**src/rtl/small_module_arbiter.sv**
```systemverilog
// rtl/small_module_arbiter.sv - time-shares one two-operand small_module unit among N_REQ requesters
// Round-robin by default; define SMALL_MODULE_ARB_FIXED_PRIO_EN for lowest-index-wins fixed priority.
module small_module_arbiter #(
    parameter int WIDTH    = 8,
    parameter int N_REQ    = 4,
    parameter int UNIT_LAT = 0
) (
    input  logic                     clk,
    input  logic                     rst,
    input  logic [N_REQ-1:0]         req_valid,
    output logic [N_REQ-1:0]         req_ready,
    input  logic [N_REQ*WIDTH-1:0]   req_in1,
    input  logic [N_REQ*WIDTH-1:0]   req_in2,
    output logic [N_REQ-1:0]         rsp_valid,
    input  logic [N_REQ-1:0]         rsp_ready,
    output logic [WIDTH-1:0]         rsp_data,
    output logic [WIDTH-1:0]         unit_in1,
    output logic [WIDTH-1:0]         unit_in2,
    input  logic [WIDTH-1:0]         unit_out1,
    output logic                     busy
);
    localparam int GW = (N_REQ > 1) ? $clog2(N_REQ) : 1;
    localparam int CW = (UNIT_LAT > 0) ? $clog2(UNIT_LAT + 1) : 1;

    typedef enum logic [1:0] {S_IDLE, S_EXEC, S_RESP} state_t;

    state_t           r_state, w_next;
    logic [GW-1:0]    r_gnt, w_win;
    logic             w_found;
    logic [CW-1:0]    r_cnt;
    logic [WIDTH-1:0] r_unit_in1, r_unit_in2, r_rsp_data;
    logic [WIDTH-1:0] w_op1, w_op2;
    logic [N_REQ-1:0] r_rsp_valid;
    logic             w_accept, w_capture, w_rsp_done;

`ifdef SMALL_MODULE_ARB_FIXED_PRIO_EN
    always_comb begin
        w_found = 1'b0;
        w_win   = '0;
        for (int i = N_REQ - 1; i >= 0; i--) begin
            if (req_valid[i]) begin
                w_found = 1'b1;
                w_win   = GW'(i);
            end
        end
    end
`else
    logic [GW-1:0] r_ptr;
    logic [GW-1:0] w_idx;

    // Scan starts just after the last served requester so every requester gets a turn.
    always_comb begin
        w_found = 1'b0;
        w_win   = '0;
        w_idx   = '0;
        for (int k = 1; k <= N_REQ; k++) begin
            w_idx = GW'((int'(r_ptr) + k) % N_REQ);
            if (!w_found && req_valid[w_idx]) begin
                w_found = 1'b1;
                w_win   = w_idx;
            end
        end
    end
`endif

    always_comb begin
        w_op1 = '0;
        w_op2 = '0;
        for (int i = 0; i < N_REQ; i++) begin
            if (w_win == GW'(i)) begin
                w_op1 = req_in1[i*WIDTH +: WIDTH];
                w_op2 = req_in2[i*WIDTH +: WIDTH];
            end
        end
    end

    assign w_accept   = (r_state == S_IDLE) && w_found;
    assign w_capture  = (r_state == S_EXEC) && (r_cnt == CW'(UNIT_LAT));
    assign w_rsp_done = (r_state == S_RESP) && rsp_ready[r_gnt];

    always_ff @(posedge clk) begin
        if (rst) r_state <= S_IDLE;
        else     r_state <= w_next;
    end

    always_comb begin
        w_next    = r_state;
        req_ready = '0;
        busy      = (r_state != S_IDLE);
        case (r_state)
            S_IDLE: begin
                if (w_accept) begin
                    req_ready = N_REQ'(1) << w_win;
                    w_next    = S_EXEC;
                end
            end
            S_EXEC:  if (w_capture)  w_next = S_RESP;
            S_RESP:  if (w_rsp_done) w_next = S_IDLE;
            default: w_next = S_IDLE;
        endcase
    end

    always_ff @(posedge clk) begin
        if (rst) begin
            r_gnt       <= '0;
            r_cnt       <= '0;
            r_unit_in1  <= '0;
            r_unit_in2  <= '0;
            r_rsp_data  <= '0;
            r_rsp_valid <= '0;
`ifndef SMALL_MODULE_ARB_FIXED_PRIO_EN
            r_ptr       <= GW'(N_REQ - 1);
`endif
        end else begin
            if (w_accept) begin
                r_unit_in1 <= w_op1;
                r_unit_in2 <= w_op2;
                r_gnt      <= w_win;
                r_cnt      <= '0;
            end
            if (r_state == S_EXEC) r_cnt <= r_cnt + CW'(1);
            if (w_capture) begin
                r_rsp_data  <= unit_out1;
                r_rsp_valid <= N_REQ'(1) << r_gnt;
            end
            if (w_rsp_done) begin
                r_rsp_valid <= '0;
`ifndef SMALL_MODULE_ARB_FIXED_PRIO_EN
                r_ptr       <= r_gnt;
`endif
            end
        end
    end

    assign rsp_valid = r_rsp_valid;
    assign rsp_data  = r_rsp_data;
    assign unit_in1  = r_unit_in1;
    assign unit_in2  = r_unit_in2;
endmodule

```
**config.mk**
```make
export PLATFORM = asap7
export DESIGN_NAME = small_module_arbiter
export DESIGN_NICKNAME = d
export VERILOG_FILES = /design/src/rtl/small_module_arbiter.sv
export SDC_FILE = /design/constraint.sdc
export NUM_CORES = 1
export LEC_CHECK = 0
export BUFFER_PORTS_ARGS = -buffer_cell BUFx2_ASAP7_75t_R
export CAP_MARGIN = 20
export CORE_ASPECT_RATIO = 1.2
export CORE_MARGIN = 1.5
export CORE_UTILIZATION = 40
export CORNER = WC
export CTS_BUF_LIST = BUFx2_ASAP7_75t_R BUFx4_ASAP7_75t_R BUFx8_ASAP7_75t_R
export DETAILED_ROUTE_END_ITERATION = 8
export PLACE_DENSITY = 0.82
export SETUP_SLACK_MARGIN = 20.0
export SLEW_MARGIN = 20
export SYNTH_ARGS = -nofsm -noshare
export SYNTH_HDL_FRONTEND = slang
export SYNTH_SLANG_ARGS = --single-unit
```
**constraint.sdc**
```tcl
# times in ps, capacitances in fF
create_clock -name clk -period 430 [get_ports clk]
set_input_delay 86 -clock clk [delete_from_list [all_inputs] [get_ports clk]]
set_output_delay 86 -clock clk [all_outputs]
set_load 1 [all_outputs]
```
======== Yosys cells after proc, flatten, opt, wreduce, memory -nomap -nowiden ========
Index checks and enable logic that the tools add are counted.
cells by class
  add/subtract/negate cells ............... 5
  magnitude comparators ................... 5
  equal/unequal tests ..................... 8
  shifts and indexed selects .............. 2
  mux-type cells .......................... 34
  bitwise operators ....................... 1
  reduce and logical (&&, ||, !) cells .... 15
operators with widths
  cell                   count
  $mux W8                8
  $lt A2 B3 Y1 const B   5
  $mux W2                7
  $mux W1                11
  $bmux W1 S2            5
  $mux W4                2
  $shl A1 B2 Y4 const A  2
  $eq A2 B2 Y1 const B   3
  $logic_and A1 B1 Y1    6
  $ne A2 B2 Y1 const B   3
  $pmux W2 S3            1
  $add A2 B1 Y2 const B  2
  $add A2 B2 Y2 const B  2
  $eq A2 B1 Y1 const B   2
  $logic_not A2 Y1       2
  $reduce_bool A2 Y1     2
  $logic_not A1 Y1       3
  $reduce_and A3 Y1      1
  $reduce_or A2 Y1       1
  $add A1 B1 Y1 const B  1
  $not A1 Y1             1
word-level totals
  flip-flop bits (word level) ............. 35
  input bits .............................. 82
  word-level logic and storage cells ...... 78

======== Logic depth before layout (Yosys ltp) ========
Gate-level depths: netlist of run 1.
  depth after elaboration ................. 18
  gate-level depth with buffers ........... 7
  mapped depth without buffers ............ 5

======== Worst setup path after synthesis of run 1 ========
OpenSTA, ideal clock, no wires.
  path kind ............................... register -> output
  start point ............................. register r_ptr[0]
  end point ............................... output port req_ready[1]
  arrival ................................. 347.4 ps
  required time ........................... 344.0 ps
  path slack .............................. -3.4 ps
  cell stages (with the launch flop) ...... 6
  path buffers ............................ 1
  path through ............................ DFFHQNx1 -> AND2x2 -> OA31x2 -> OAI21x1 -> BUFx2 -> AND3x1
between the ends
  word-level cells in the longest chain between the ends .. 16
  elaborated cells on any way between the ends .. 30
  those cells by class .................... add/sub (4); shift (1); mux (18); reduce/logical (7)
RTL lines
  element                                               RTL line  RTL
  start: declaration                                    48        logic [GW-1:0] r_ptr;
  start signal: assignment                              112       r_ptr <= GW'(N_REQ - 1);
  start signal: assignment                              129       r_ptr <= r_gnt;
  $add A2 B1 Y2                                         57        w_idx = GW'((int'(r_ptr) + k) % N_REQ);
  $bmux W1 S2                                           58        if (!w_found && req_valid[w_idx]) begin
  $mux W1 (implied by the code)                         58
  $mux W1                                               58
  $logic_not A1 Y1                                      58
  $logic_and A1 B1 Y1                                   58
  $mux W1                                               58
  $logic_not A1 Y1                                      58
  $logic_and A1 B1 Y1                                   58
  $mux W1                                               58
  $logic_not A1 Y1                                      58
  $logic_and A1 B1 Y1                                   58
  $mux W2 or $mux W1 (tied branches)                    58
  $shl A1 B2 Y4 or $logic_and A1 B1 Y1 (tied branches)  93, 77
  $mux W4 *                                             92        if (w_accept) begin
  $mux W4 *                                             90        case (r_state)
  end: declaration                                      11        output logic [N_REQ-1:0] req_ready,
Mark *: on every way between the ends. The rest lies on a longest branch, timed or not. The select of a mux whose other input is x is not followed.

======== Worst setup path after layout of run 1 ========
  start point ............................. register r_ptr[1]
  end point ............................... output port req_ready[1]
Same word-level chain as after synthesis.

==> summary.md, run 1 <==
| Metric | Value |
|---|---|
| Status | finished, violations left |
| Failing checks | setup timing |
| Die area | 149 sq um |
| CTS tree | built |
| Syn Inst Count | ~280 |
| Post-route ant nets | 0 |
| DRT iter0 DRCs | 99 |
| DRT M2 WL | between 300 and 400 um |
| I/O pin count | 115 |
| Main combinational cell family by area after synthesis | compound AO/OA/AOI/OAI gates |
| Die outline width | 11.4 um |
| Setup CP Type | reg -> out |
| First-pass GRT wire length | between 1000 and 1500 um |
| Most common cell in the netlist | OA211x2 |
| Final setup margin | -81.0 ps |
| Synthesized area | between 30 and 40 sq um |
| Hold-fix buffers at CTS | 0 |
| Synth area leader | DFFHQNx1 |
| Synth area leaders | DFFHQNx1 30%, OA211x2 16%, AO21x1 7.8% |
| Relative slew slack | 0.595 |
| Setup-failing EPs final | 20 |
| Fin. Hold Viols | 0 |
| Overflow after GRT | 0 |
| Via density per instance | between 6 and 7 |
| Area fraction in compound gates after synthesis | 0.416 |
| CTS clk-pin slew, worst paths | 48 ps |
| CTS H-tree lvls | 2 |
| Sink Count | 35 |
| Routed WL per cell | 1.87 um |
| Skew-Pair Late Insertion Delay | 76 ps |
| Post-Syn Area per Cell | roughly 0.12 sq um |
| Max Slew Vio Count | 0 |
| Slowest stage cell, crit path | DFFHQNx1 |
| Worst setup EP type | output pin |
| Initial core utilization | 0.415 |
| Post-synthesis simple-gate area fraction | 0.157 |
| Syn. warnings | 1 |
| Synth unique cells | 27 |
| Final Core Density | 0.549 |
| Max Clk Rate | just under 2000 MHz |
| Vias in the first global route | ~2800 |
| Post-route cell area | 44.7 sq um |
| Nets | 473 |
| Post-route minimum period | ~510 ps |
| DR vias | between 3000 and 4000 |
| Critical Path Stages | 6 |
| Crit-path max FO | 6 |
| Setup Skew | 7.00 ps |
| Iteration count of the initial detailed-routing pass | 4 |
| Main synth FF type | DFFHQNx1 |
| Leakage power | 0.558 uW |
| Row count | 36 |
| FF-to-FF path depth | 7 |
| Cell area after placement | ~44 sq um |
| Total power | roughly 250 uW |
| GRT Total Usage | 0.0706 |
| Crit-path leading delay family | flip-flops |
| Worst setup SP type | register |
| Required @ worst endpoint | about 340 ps |
| CTS buffer count | 5 |
| Actual slew at the worst max-slew pin | roughly 130 ps |
| Die H | roughly 13 um |
| Share of cells above drive strength 1 | 0.588 |
| Commonest cells post-synth | 45 x OA211x2, 39 x INVx1, 35 x DFFHQNx1 |
| RSZ-0062 raised after global routing | true |
| Tcrit/Tclk final | 1.19 |
| WL M3 | between 300 and 400 um |
| R2R Setup Slk | -36 ps |
| Fill count | 440 |
| IO Port Bufs | approximately 110 |
| Clk Tree Root Cell | BUFx2 |
| HPWL Detailed | approximately 700 um |
| WL final | 864 um |
| Crit path buf inv count | 2 |
| Setup TNS | -662 ps |
| Max-cap violations | 0 |
| Power Dens Cells | between 5000 and 6000 nW/um^2 |
| Tightest Hold Check Type | in -> reg |
| WHS Path Cells | 3 |
| Critical path arrival | between 400 and 500 ps |
| RePlAce Congestion | 0.516 |
| Adder-cell share of the synthesized area | 0 |
| Max clock buf depth | 2 |
| Post-synthesis sequential area ratio | 0.302 |
| Max incr delay on CP | between 100 and 150 ps |
| Async S/R FF share, synth | 0 |
| ANT cells | 0 |
| Residual DRC | 0 |
| Pin count of the biggest net entering global routing | 26 |
| M4 wire len | ~130 um |
| Yosys reg bits | 35 |
| Peak supply drop | between 1 and 1.5 mV |
| Syn Nets | 359 |
| Yosys top cell area share | 0.302 |
| XOR/XNOR Fraction of Synth Area | 0 |
| Layout Area Growth over Synthesis | 32.3% |
| Core area | about 80 sq um |
| CP cell instances | AND2x2, AO21x1, AO221x1, BUFx6f, AND3x1, BUFx3 |
[flip-flops by register name, summed over array words and instances (netlist names)]
name	count
r_cnt	1
r_gnt	2
r_ptr	2
r_state	2
rsp_data	8
rsp_valid	4
unit_in1	8
unit_in2	8
[power breakdown]
group	leakage (uW)	internal (uW)	switching [uW]	total (uW)
combinational	0.451	57.1	46.2	104
clock	0.00872	15.9	23.5	39.4
sequential	0.0977	94.8	8.31	103
[cell families (layout without fill, tap and decap cells)]
group,Yosys count,after routing
DFF,35,35
and+or+nand+nor,55,55
AOI/OAI and AO/OA,117,117
buffers and inverters,70,184
[worst register-to-register path: cells and delay by family (launching register included)]
kind / cells / stage delay, ps
buf+inv: 2 / 74
compound gates: 3 / 159
flops: 1 / 112
simple gates: 2 / 106
[stage by stage]
stage | std cells | setup WS [ps] | hold WS, ps
finish | 463 | -81.0 | 44.0
floorplan | 277 | 13.2 | 97.7
detailed placement | 452 | -12.5 | 102
global placement | 452 | -7.33 | 101
CTS | 462 | -80.7 | 42.3
global route | 463 | -95.4 | 39.6
[metal layers]
| layer | GRT usage | share of wire | up-vias |
|---|---|---|---|
| M1 | - | - | 1210 |
| M2 | 0.148 | 0.35 | 1514 |
| M3 | 0.127 | 0.42 | 246 |
| M4 | 0.0360 | 0.14 | 59 |
| M5 | 0.0379 | 0.078 | 0 |
| M6 | 0 | 0 | 0 |
| M7 | 0 | 0 | - |
[path summary, 6_finish.rpt]
check / from / endpoint
min: req_in1[4] / unit_in1[4]
max: r_ptr[1] / req_ready[1]
min reg2reg: unit_in1[4] / unit_in1[4]
max reg2reg: r_ptr[1] / unit_in2[2]
[placed cells by master, fill, tap and decap left out, drive strengths merged, types with 7 or more instances in the layout]
cell type,n
AOI221,7
AND3,11
AO222,9
AOI21,14
AND2,11
NOR2,12
OA211,45
INV,40
OR2,10
AO21,30
DFFHQN,35
BUF,144
[what timing repair did]
| action | CTS | global route |
|---|---|---|
| gates resized for setup | 5 | 8 |
| pin swaps | 3 | 1 |
| setup buffers | 3 | 1 |
| setup endpoints to repair | 20 | 21 |
| cloned | 0 | 1 |
[area by class of cell]
type / instances / area, sq um / share of cell area
Tap cell: 72 / 2.10 / 0.0470
Timing Repair Buffer: 138 / 10.7 / 0.240
Inverter: 39 / 1.71 / 0.0382
Sequential cell: 35 / 10.2 / 0.228
Clock buffer: 6 / 0.539 / 0.0121
Clock inverter: 1 / 0.0583 / 0.00130
Multi-Input combinational cell: 172 / 19.3 / 0.433
(Power assumes the default switching activity.)
==> run 2: changes to the inputs <==
--- a/config.mk
+++ b/config.mk
@@ -5,7 +5,7 @@
 export SDC_FILE = /design/constraint.sdc
 export NUM_CORES = 1
 export LEC_CHECK = 0
-export BUFFER_PORTS_ARGS = -buffer_cell BUFx2_ASAP7_75t_R
+export ABC_AREA = 1
 export CAP_MARGIN = 20
 export CORE_ASPECT_RATIO = 1.2
 export CORE_MARGIN = 1.5
@@ -13,7 +13,8 @@
 export CORNER = WC
 export CTS_BUF_LIST = BUFx2_ASAP7_75t_R BUFx4_ASAP7_75t_R BUFx8_ASAP7_75t_R
 export DETAILED_ROUTE_END_ITERATION = 8
-export PLACE_DENSITY = 0.82
+export DONT_BUFFER_PORTS = 1
+export PLACE_DENSITY = 0.67
 export SETUP_SLACK_MARGIN = 20.0
 export SLEW_MARGIN = 20
 export SYNTH_ARGS = -nofsm -noshare
==> constraint.sdc (replaced) <==
# times in ps, capacitances in fF
create_clock -name clk -period 615 [get_ports clk]
set_input_delay 123 -clock clk [delete_from_list [all_inputs] [get_ports clk]]
set_output_delay 123 -clock clk [all_outputs]
set_load 1 [all_outputs]
==> summary.md, run 2 <==
| Metric | Value |
|---|---|
| Status | finished, violations left |
| Failing checks | setup timing |
| DRT iter0 DRCs | 45 |
| Post-synthesis sequential area ratio | 0.234 |
| Most common cell in the netlist | INVx1 |
| Via density per instance | 6.40 |
| Vias in the first global route | roughly 3000 |
| Syn. warnings | 1 |
| Crit-path leading delay family | simple AND/OR/NAND/NOR gates |
| ANT cells | 0 |
| Max Clk Rate | around 1600 MHz |
| Iteration count of the initial detailed-routing pass | 3 |
| Fin cells | ~480 |
| Final setup margin | -0.437 ps |
| DR vias | a little over 3000 |
| CTS tree | built |
| I/O pin count | ~120 |
| Slowest stage cell, crit path | DFFHQNx1 |
| GRT Total Usage | 0.0647 |
| Setup CP Type | reg -> out |
| Main synth FF type | DFFHQNx1 |
| Hold_sp | rst |
| P_sw | between 100 and 150 uW |
| Pin count of the biggest net entering global routing | 23 |
| Syn Inst Count | 379 |
| Actual slew at the worst max-slew pin | around 140 ps |
| Post-Syn Area per Cell | ~0.12 sq um |
| Clk Tree Root Cell | BUFx4 |
| Residual DRC | 0 |
| Post-route minimum period | 615 ps |
| Max incr delay on CP | around 98 ps |
| Power Dens Cells | between 5000 and 6000 nW/um^2 |
| Yosys reg bits | 35 |
| Worst setup EP type | output pin |
| Max Slew Vio Count | 0 |
| RSZ-0062 raised after global routing | true |
| Synth area leaders | DFFHQNx1 23%, NAND3x1 14%, NOR3x1 8.4% |
| CTS buffer count | 5 |
| Skew-Pair Late Insertion Delay | ~80 ps |
| Synthesized area | ~44 sq um |
| Max-cap violations | 0 |
| Gr busiest metal | M2 |
| Most frequent cells in the layout | 72 x INVx1, 39 x NOR2x1, 37 x NAND3x1, 35 x DFFHQNx1, 27 x NAND2x1 |
| Hold-fix buffers at CTS | 0 |
| First-pass GRT wire length | 1500 um |
| Required @ worst endpoint | 492 ps |
| Fill count | between 500 and 600 |
| Fin. Hold Viols | 0 |
| Cell-internal power | 149 uW |
| FF-to-FF path depth | 16 |
| CTS clk-pin slew, worst paths | 35 ps |
| Initial core utilization | 0.415 |
| Synth unique cells | 27 |
| Layout Area Growth over Synthesis | 12.0% |
| Commonest cells post-synth | 75 x INVx1, 41 x NOR2x1, 37 x NAND3x1 |
| Reg2Reg Launch Point | r_ptr[0] |
| Routed WL per cell | 2.10 um |
| Worst setup SP type | register |
| IO Port Bufs | 0 |
| Power share of the clock group | 0.135 |
| Tcrit/Tclk final | 1.00 |
| CTS H-tree lvls | 2 |
| GR Util M4 | 0.0438 |
| Setup-failing EPs final | 1 |
| Most common cell after layout, fill and taps aside | INVx1 |
| Core area | ~110 sq um |
| Setup slack at placement | about 35 ps |
| Die outline width | around 13 um |
| Die H | 14.4 um |
| Row count | slightly above 40 |
| Hold worst-path end | unit_in1[7] |
| Reg2reg end | unit_in2[5] |
| GR Util M2 | 0.125 |
| Synth area leader | DFFHQNx1 |
| Crit-path max FO | 6 |
| Die area | around 180 sq um |
| Share of cells above drive strength 1 | 0.238 |
| Yosys top cell area share | 0.234 |
| Async S/R FF share, synth | 0 |
| Post-route ant nets | 0 |
| Relative slew slack | 0.549 |
| M3 usage | 0.121 |
| Max clock buf depth | 2 |
| HPWL Detailed | about 770 um |
| Setup Skew | 4.79 ps |
| Crit path buf inv count | 2 |
| Combinational power share | 0.563 |
| Sw frac | 0.426 |
| Nets | around 480 |
| Syn Nets | 461 |
| Tightest Hold Check Type | in -> reg |
| RePlAce Congestion | roughly 0.55 |
| WHS Path Cells | 2 |
| Sequential share of power | 0.302 |
| Overflow after GRT | 0 |
| R2R Setup Slk | about 10 ps |
| Inst Count DP | ~440 |
| Sink Count | 35 |
| Leakage power | ~0.53 uW |
| WL final | between 1000 and 1500 um |
| Peak supply drop | between 1.5 and 2 mV |
| Critical path arrival | approximately 500 ps |
| CP cell instances | BUFx6f, BUFx6f, NOR2x2, OAI21x1, NAND2x2, AND2x2, NOR2x1, AOI21x1, NAND2x2, NOR2x1 |
## run 2: how the worst max path moves through the flow
stage,startpoint,to,slack (ps),cells after the start
global placement,r_ptr[0],unit_in2[6],43,14
CTS,r_ptr[0],req_ready[3],-6,10
global route,r_ptr[0],req_ready[1],-24,11
floorplan,r_ptr[0],req_ready[2],75,11
finish,r_ptr[0],req_ready[3],-0.4,10
detailed placement,r_ptr[0],unit_in2[3],35,14
## run 2: power by group through the flow
stage | registers, uW | clock network [uW] | logic [uW]
floorplan | 79.3 | 0 | 123
global placement | 80.6 | 0 | 125
detailed placement | 80.8 | 0 | 126
CTS | 78.7 | 36.0 | 137
global route | 79.2 | 37.5 | 154
finish | 78.5 | 35.1 | 146
## run 2: cell type report
cell class	instances	area (sq um)	area share
clock buffer	6	0.685	0.0140
inverter	76	3.44	0.0703
clock inverter	2	0.131	0.00268
multi-input combinational	238	27.9	0.570
sequential	35	10.2	0.209
timing repair buffer	38	4.17	0.0852
tap	82	2.39	0.0489
## run 2: what timing repair did
item,CTS,global route
pin swaps,20,12
endpoints found under the setup margin,4,20
gates resized for setup,31,21
setup buffers,19,6
cloned,1,2
## run 2: cells by family after synthesis
group,after synthesis,share of synthesized area
AO/OA/AOI/OAI,72,0.175
flip-flops,35,0.234
XOR/XNOR,2,0.00734
AND/OR/NAND/NOR,164,0.441
buffers and inverters,106,0.144
## run 2: metrics by stage
stage | TNS [ps] | hold WS, ps | total power [uW] | instance area (sq um) | utilization
2_1_floorplan | 0 | 95.2 | 203 | 43.7 | -
4_1_cts | -17.7 | 50.8 | 252 | 47.7 | 0.453
3_3_place_gp | 0 | 97.6 | 206 | 44.1 | 0.419
3_5_place_dp | 0 | 97.4 | 207 | 44.1 | 0.419
6_report | -0.437 | 54.5 | 260 | 48.9 | 0.465
5_1_grt | -204 | 52.0 | 271 | 48.9 | 0.465
## run 2: metal layers
metal  share of wire  wire [um]
M2              0.33        333
M7                 0          0
M4              0.15        150
M5             0.077         77
M6                 0          0
M3              0.44        439
==> run 3: changes to the inputs <==
--- a/config.mk
+++ b/config.mk
@@ -14,7 +14,7 @@
 export CTS_BUF_LIST = BUFx2_ASAP7_75t_R BUFx4_ASAP7_75t_R BUFx8_ASAP7_75t_R
 export DETAILED_ROUTE_END_ITERATION = 8
 export DONT_BUFFER_PORTS = 1
-export PLACE_DENSITY = 0.67
+export PLACE_DENSITY = 0.69
 export SETUP_SLACK_MARGIN = 20.0
 export SLEW_MARGIN = 20
 export SYNTH_ARGS = -nofsm -noshare
==> constraint.sdc (replaced) <==
# times in ps, capacitances in fF
create_clock -name clk -period 530 [get_ports clk]
set_input_delay 106 -clock clk [delete_from_list [all_inputs] [get_ports clk]]
set_output_delay 106 -clock clk [all_outputs]
set_load 1 [all_outputs]
==> summary.md, run 3 (same netlist as run 2, synthesis figures left out) <==
| Metric | Value |
|---|---|
| Status | finished, violations left |
| Failing checks | setup timing |
| Max Slew Vio Count | 0 |
| Share of cells above drive strength 1 | 0.268 |
| Worst setup SP type | register |
| ANT cells | 0 |
| Multi-input combinational cell area | between 20 and 30 sq um |
| Die H | around 14 um |
| DR vias | between 3000 and 4000 |
| CTS H-tree lvls | 2 |
| Vias in the first global route | just over 3000 |
| Actual slew at the worst max-slew pin | around 150 ps |
| Setup slack at placement | -15.3 ps |
| WL M3 | approximately 450 um |
| Leakage power | approximately 0.58 uW |
| Residual DRC | 0 |
| Required @ worst endpoint | about 420 ps |
| Via density per instance | approximately 6.3 |
| Crit-path max FO | 7 |
| Hold-fix buffers at CTS | 0 |
| RSZ-0062 raised after global routing | true |
| Max clock buf depth | 2 |
| Routed WL per cell | slightly above 2 um |
| Iteration count of the initial detailed-routing pass | 3 |
| Skew-Pair Late Insertion Delay | a little over 80 ps |
| Die area | between 150 and 200 sq um |
| DRT iter0 DRCs | 61 |
| Fill count | about 530 |
| Peak supply drop | roughly 1.9 mV |
| CTS buffer count | 5 |
| Top sig layer | M5 |
| CTS tree | built |
| I/O pin count | 115 |
| Critical path arrival | 506 ps |
| Hold worst-path end | unit_in2[7] |
| Post-route minimum period | approximately 610 ps |
| GRT Total Usage | 0.0664 |
| Nets | between 400 and 500 |
| Overflow after GRT | 0 |
| Fin cells | approximately 490 |
| Setup-failing EPs final | 21 |
| Max Clk Rate | between 1500 and 2000 MHz |
| Final setup margin | -81.7 ps |
| Post-route ant nets | 0 |
| Core area | approximately 110 sq um |
| Worst setup EP type | output pin |
| Fin. Hold Viols | 0 |
| FF-to-FF path depth | 16 |
| Row count | 41 |
| DRT M2 WL | about 330 um |
| RePlAce Congestion | approximately 0.56 |
| IO Port Bufs | 0 |
| M4 wire len | between 150 and 200 um |
| Power Dens Cells | between 6000 and 7000 nW/um^2 |
| Setup CP Type | reg -> out |
| Sink Count | 35 |
| Reg2reg end | unit_in2[6] |
| HPWL Detailed | about 800 um |
| Most frequent cells in the layout | 72 x INVx1, 40 x NOR2x1, 35 x DFFHQNx1, 33 x NAND3x1, 29 x NAND2x1 |
| Pin count of the biggest net entering global routing | 20 |
| Layout Area Growth over Synthesis | 17.6% |
| Clk Tree Root Cell | BUFx4 |
| Max-cap violations | 0 |
| Tcrit/Tclk final | 1.15 |
| Initial core utilization | 0.415 |
| R2R Setup Slk | -68 ps |
| Hold_sp | rst |
| Relative slew slack | 0.524 |
| WL final | a little over 1000 um |
| Setup Skew | approximately 5.1 ps |
| Register area | approximately 10 sq um |
| Inst Count DP | 463 |
| First-pass GRT wire length | approximately 1500 um |
| Die outline width | 12.5 um |
| Tightest Hold Check Type | in -> reg |
| CTS clk-pin slew, worst paths | between 30 and 40 ps |
| Most common cell after layout, fill and taps aside | INVx1 |
| WHS Path Cells | 2 |
| Reg2Reg Launch Point | r_ptr[0] |
run 3: cell types whose count changed in the layout (fill, tap and decap cells not counted), moves of 2 or more:
cell / change
NAND3x2: +4
BUFx12f: +4
NAND2x2: -2
BUFx6f: +4
BUFx2: +8
NAND2x1: +2
NAND3x1: -4
run 3: critical path: stages, from the launching register on:
cell and delay [ps]:
DFFHQNx1 85, BUFx6f 41, BUFx6f 31, XOR2x2 51
OAI21x1 28, BUFx3 36, NAND3x1 25, NOR2x1 28
AOI21x1 43, NAND2x2 28, NOR2x1 27
run 3: worst max-delay path by stage:
stage	from	to	slack (ps)
2_1_floorplan	r_ptr[0]	req_ready[3]	15
3_3_place_gp	r_ptr[0]	unit_in2[5]	-6
3_5_place_dp	r_ptr[0]	unit_in2[0]	-15
4_1_cts	r_ptr[0]	req_ready[2]	-85
5_1_grt	r_ptr[0]	req_ready[2]	-100
6_report	r_ptr[0]	req_ready[3]	-82
run 3: through the flow:
step           cell area (sq um)  hold WS [ps]  total power (uW)   util  setup TNS (ps)
2_1_floorplan               43.9          95.2               236      -               0
3_3_place_gp                46.4          97.8               252  0.441           -41.4
3_5_place_dp                46.4          98.4               254  0.441            -162
4_1_cts                     49.8          32.1               310  0.473            -717
5_1_grt                     51.4          30.4               334  0.488           -1523
6_report                    51.4          31.6               321  0.488           -1183
run 3: layout make-up:
type	count	area share
multi-input combinational	238	0.549
sequential	35	0.199
timing repair buffer	53	0.124
inverter	76	0.0664
tap	82	0.0466
clock buffer	5	0.00994
clock inverter	3	0.00454
run 3: per-layer routing:
| layer | up-vias | track usage |
|---|---|---|
| M5 | 0 | 0.0311 |
| M2 | 1596 | 0.123 |
| M7 | - | 0 |
| M6 | 0 | 0 |
| M4 | 58 | 0.0508 |
| M1 | 1252 | - |
| M3 | 193 | 0.124 |
run 3: where the power goes:
group	total (uW)	internal (uW)	switching (uW)	leakage, uW
Sequential	90.2	83.1	6.94	0.0981
Combinational	193	86.4	106	0.466
Clock	38.1	15.3	22.7	0.0118
Total	321	185	136	0.576
run 3: repair_timing:
action / CTS / global route
cloned: 1 / 2
resized for setup: 33 / 17
pin swaps: 21 / 18
setup buffers: 16 / 4
endpoints found under the setup margin: 20 / 21
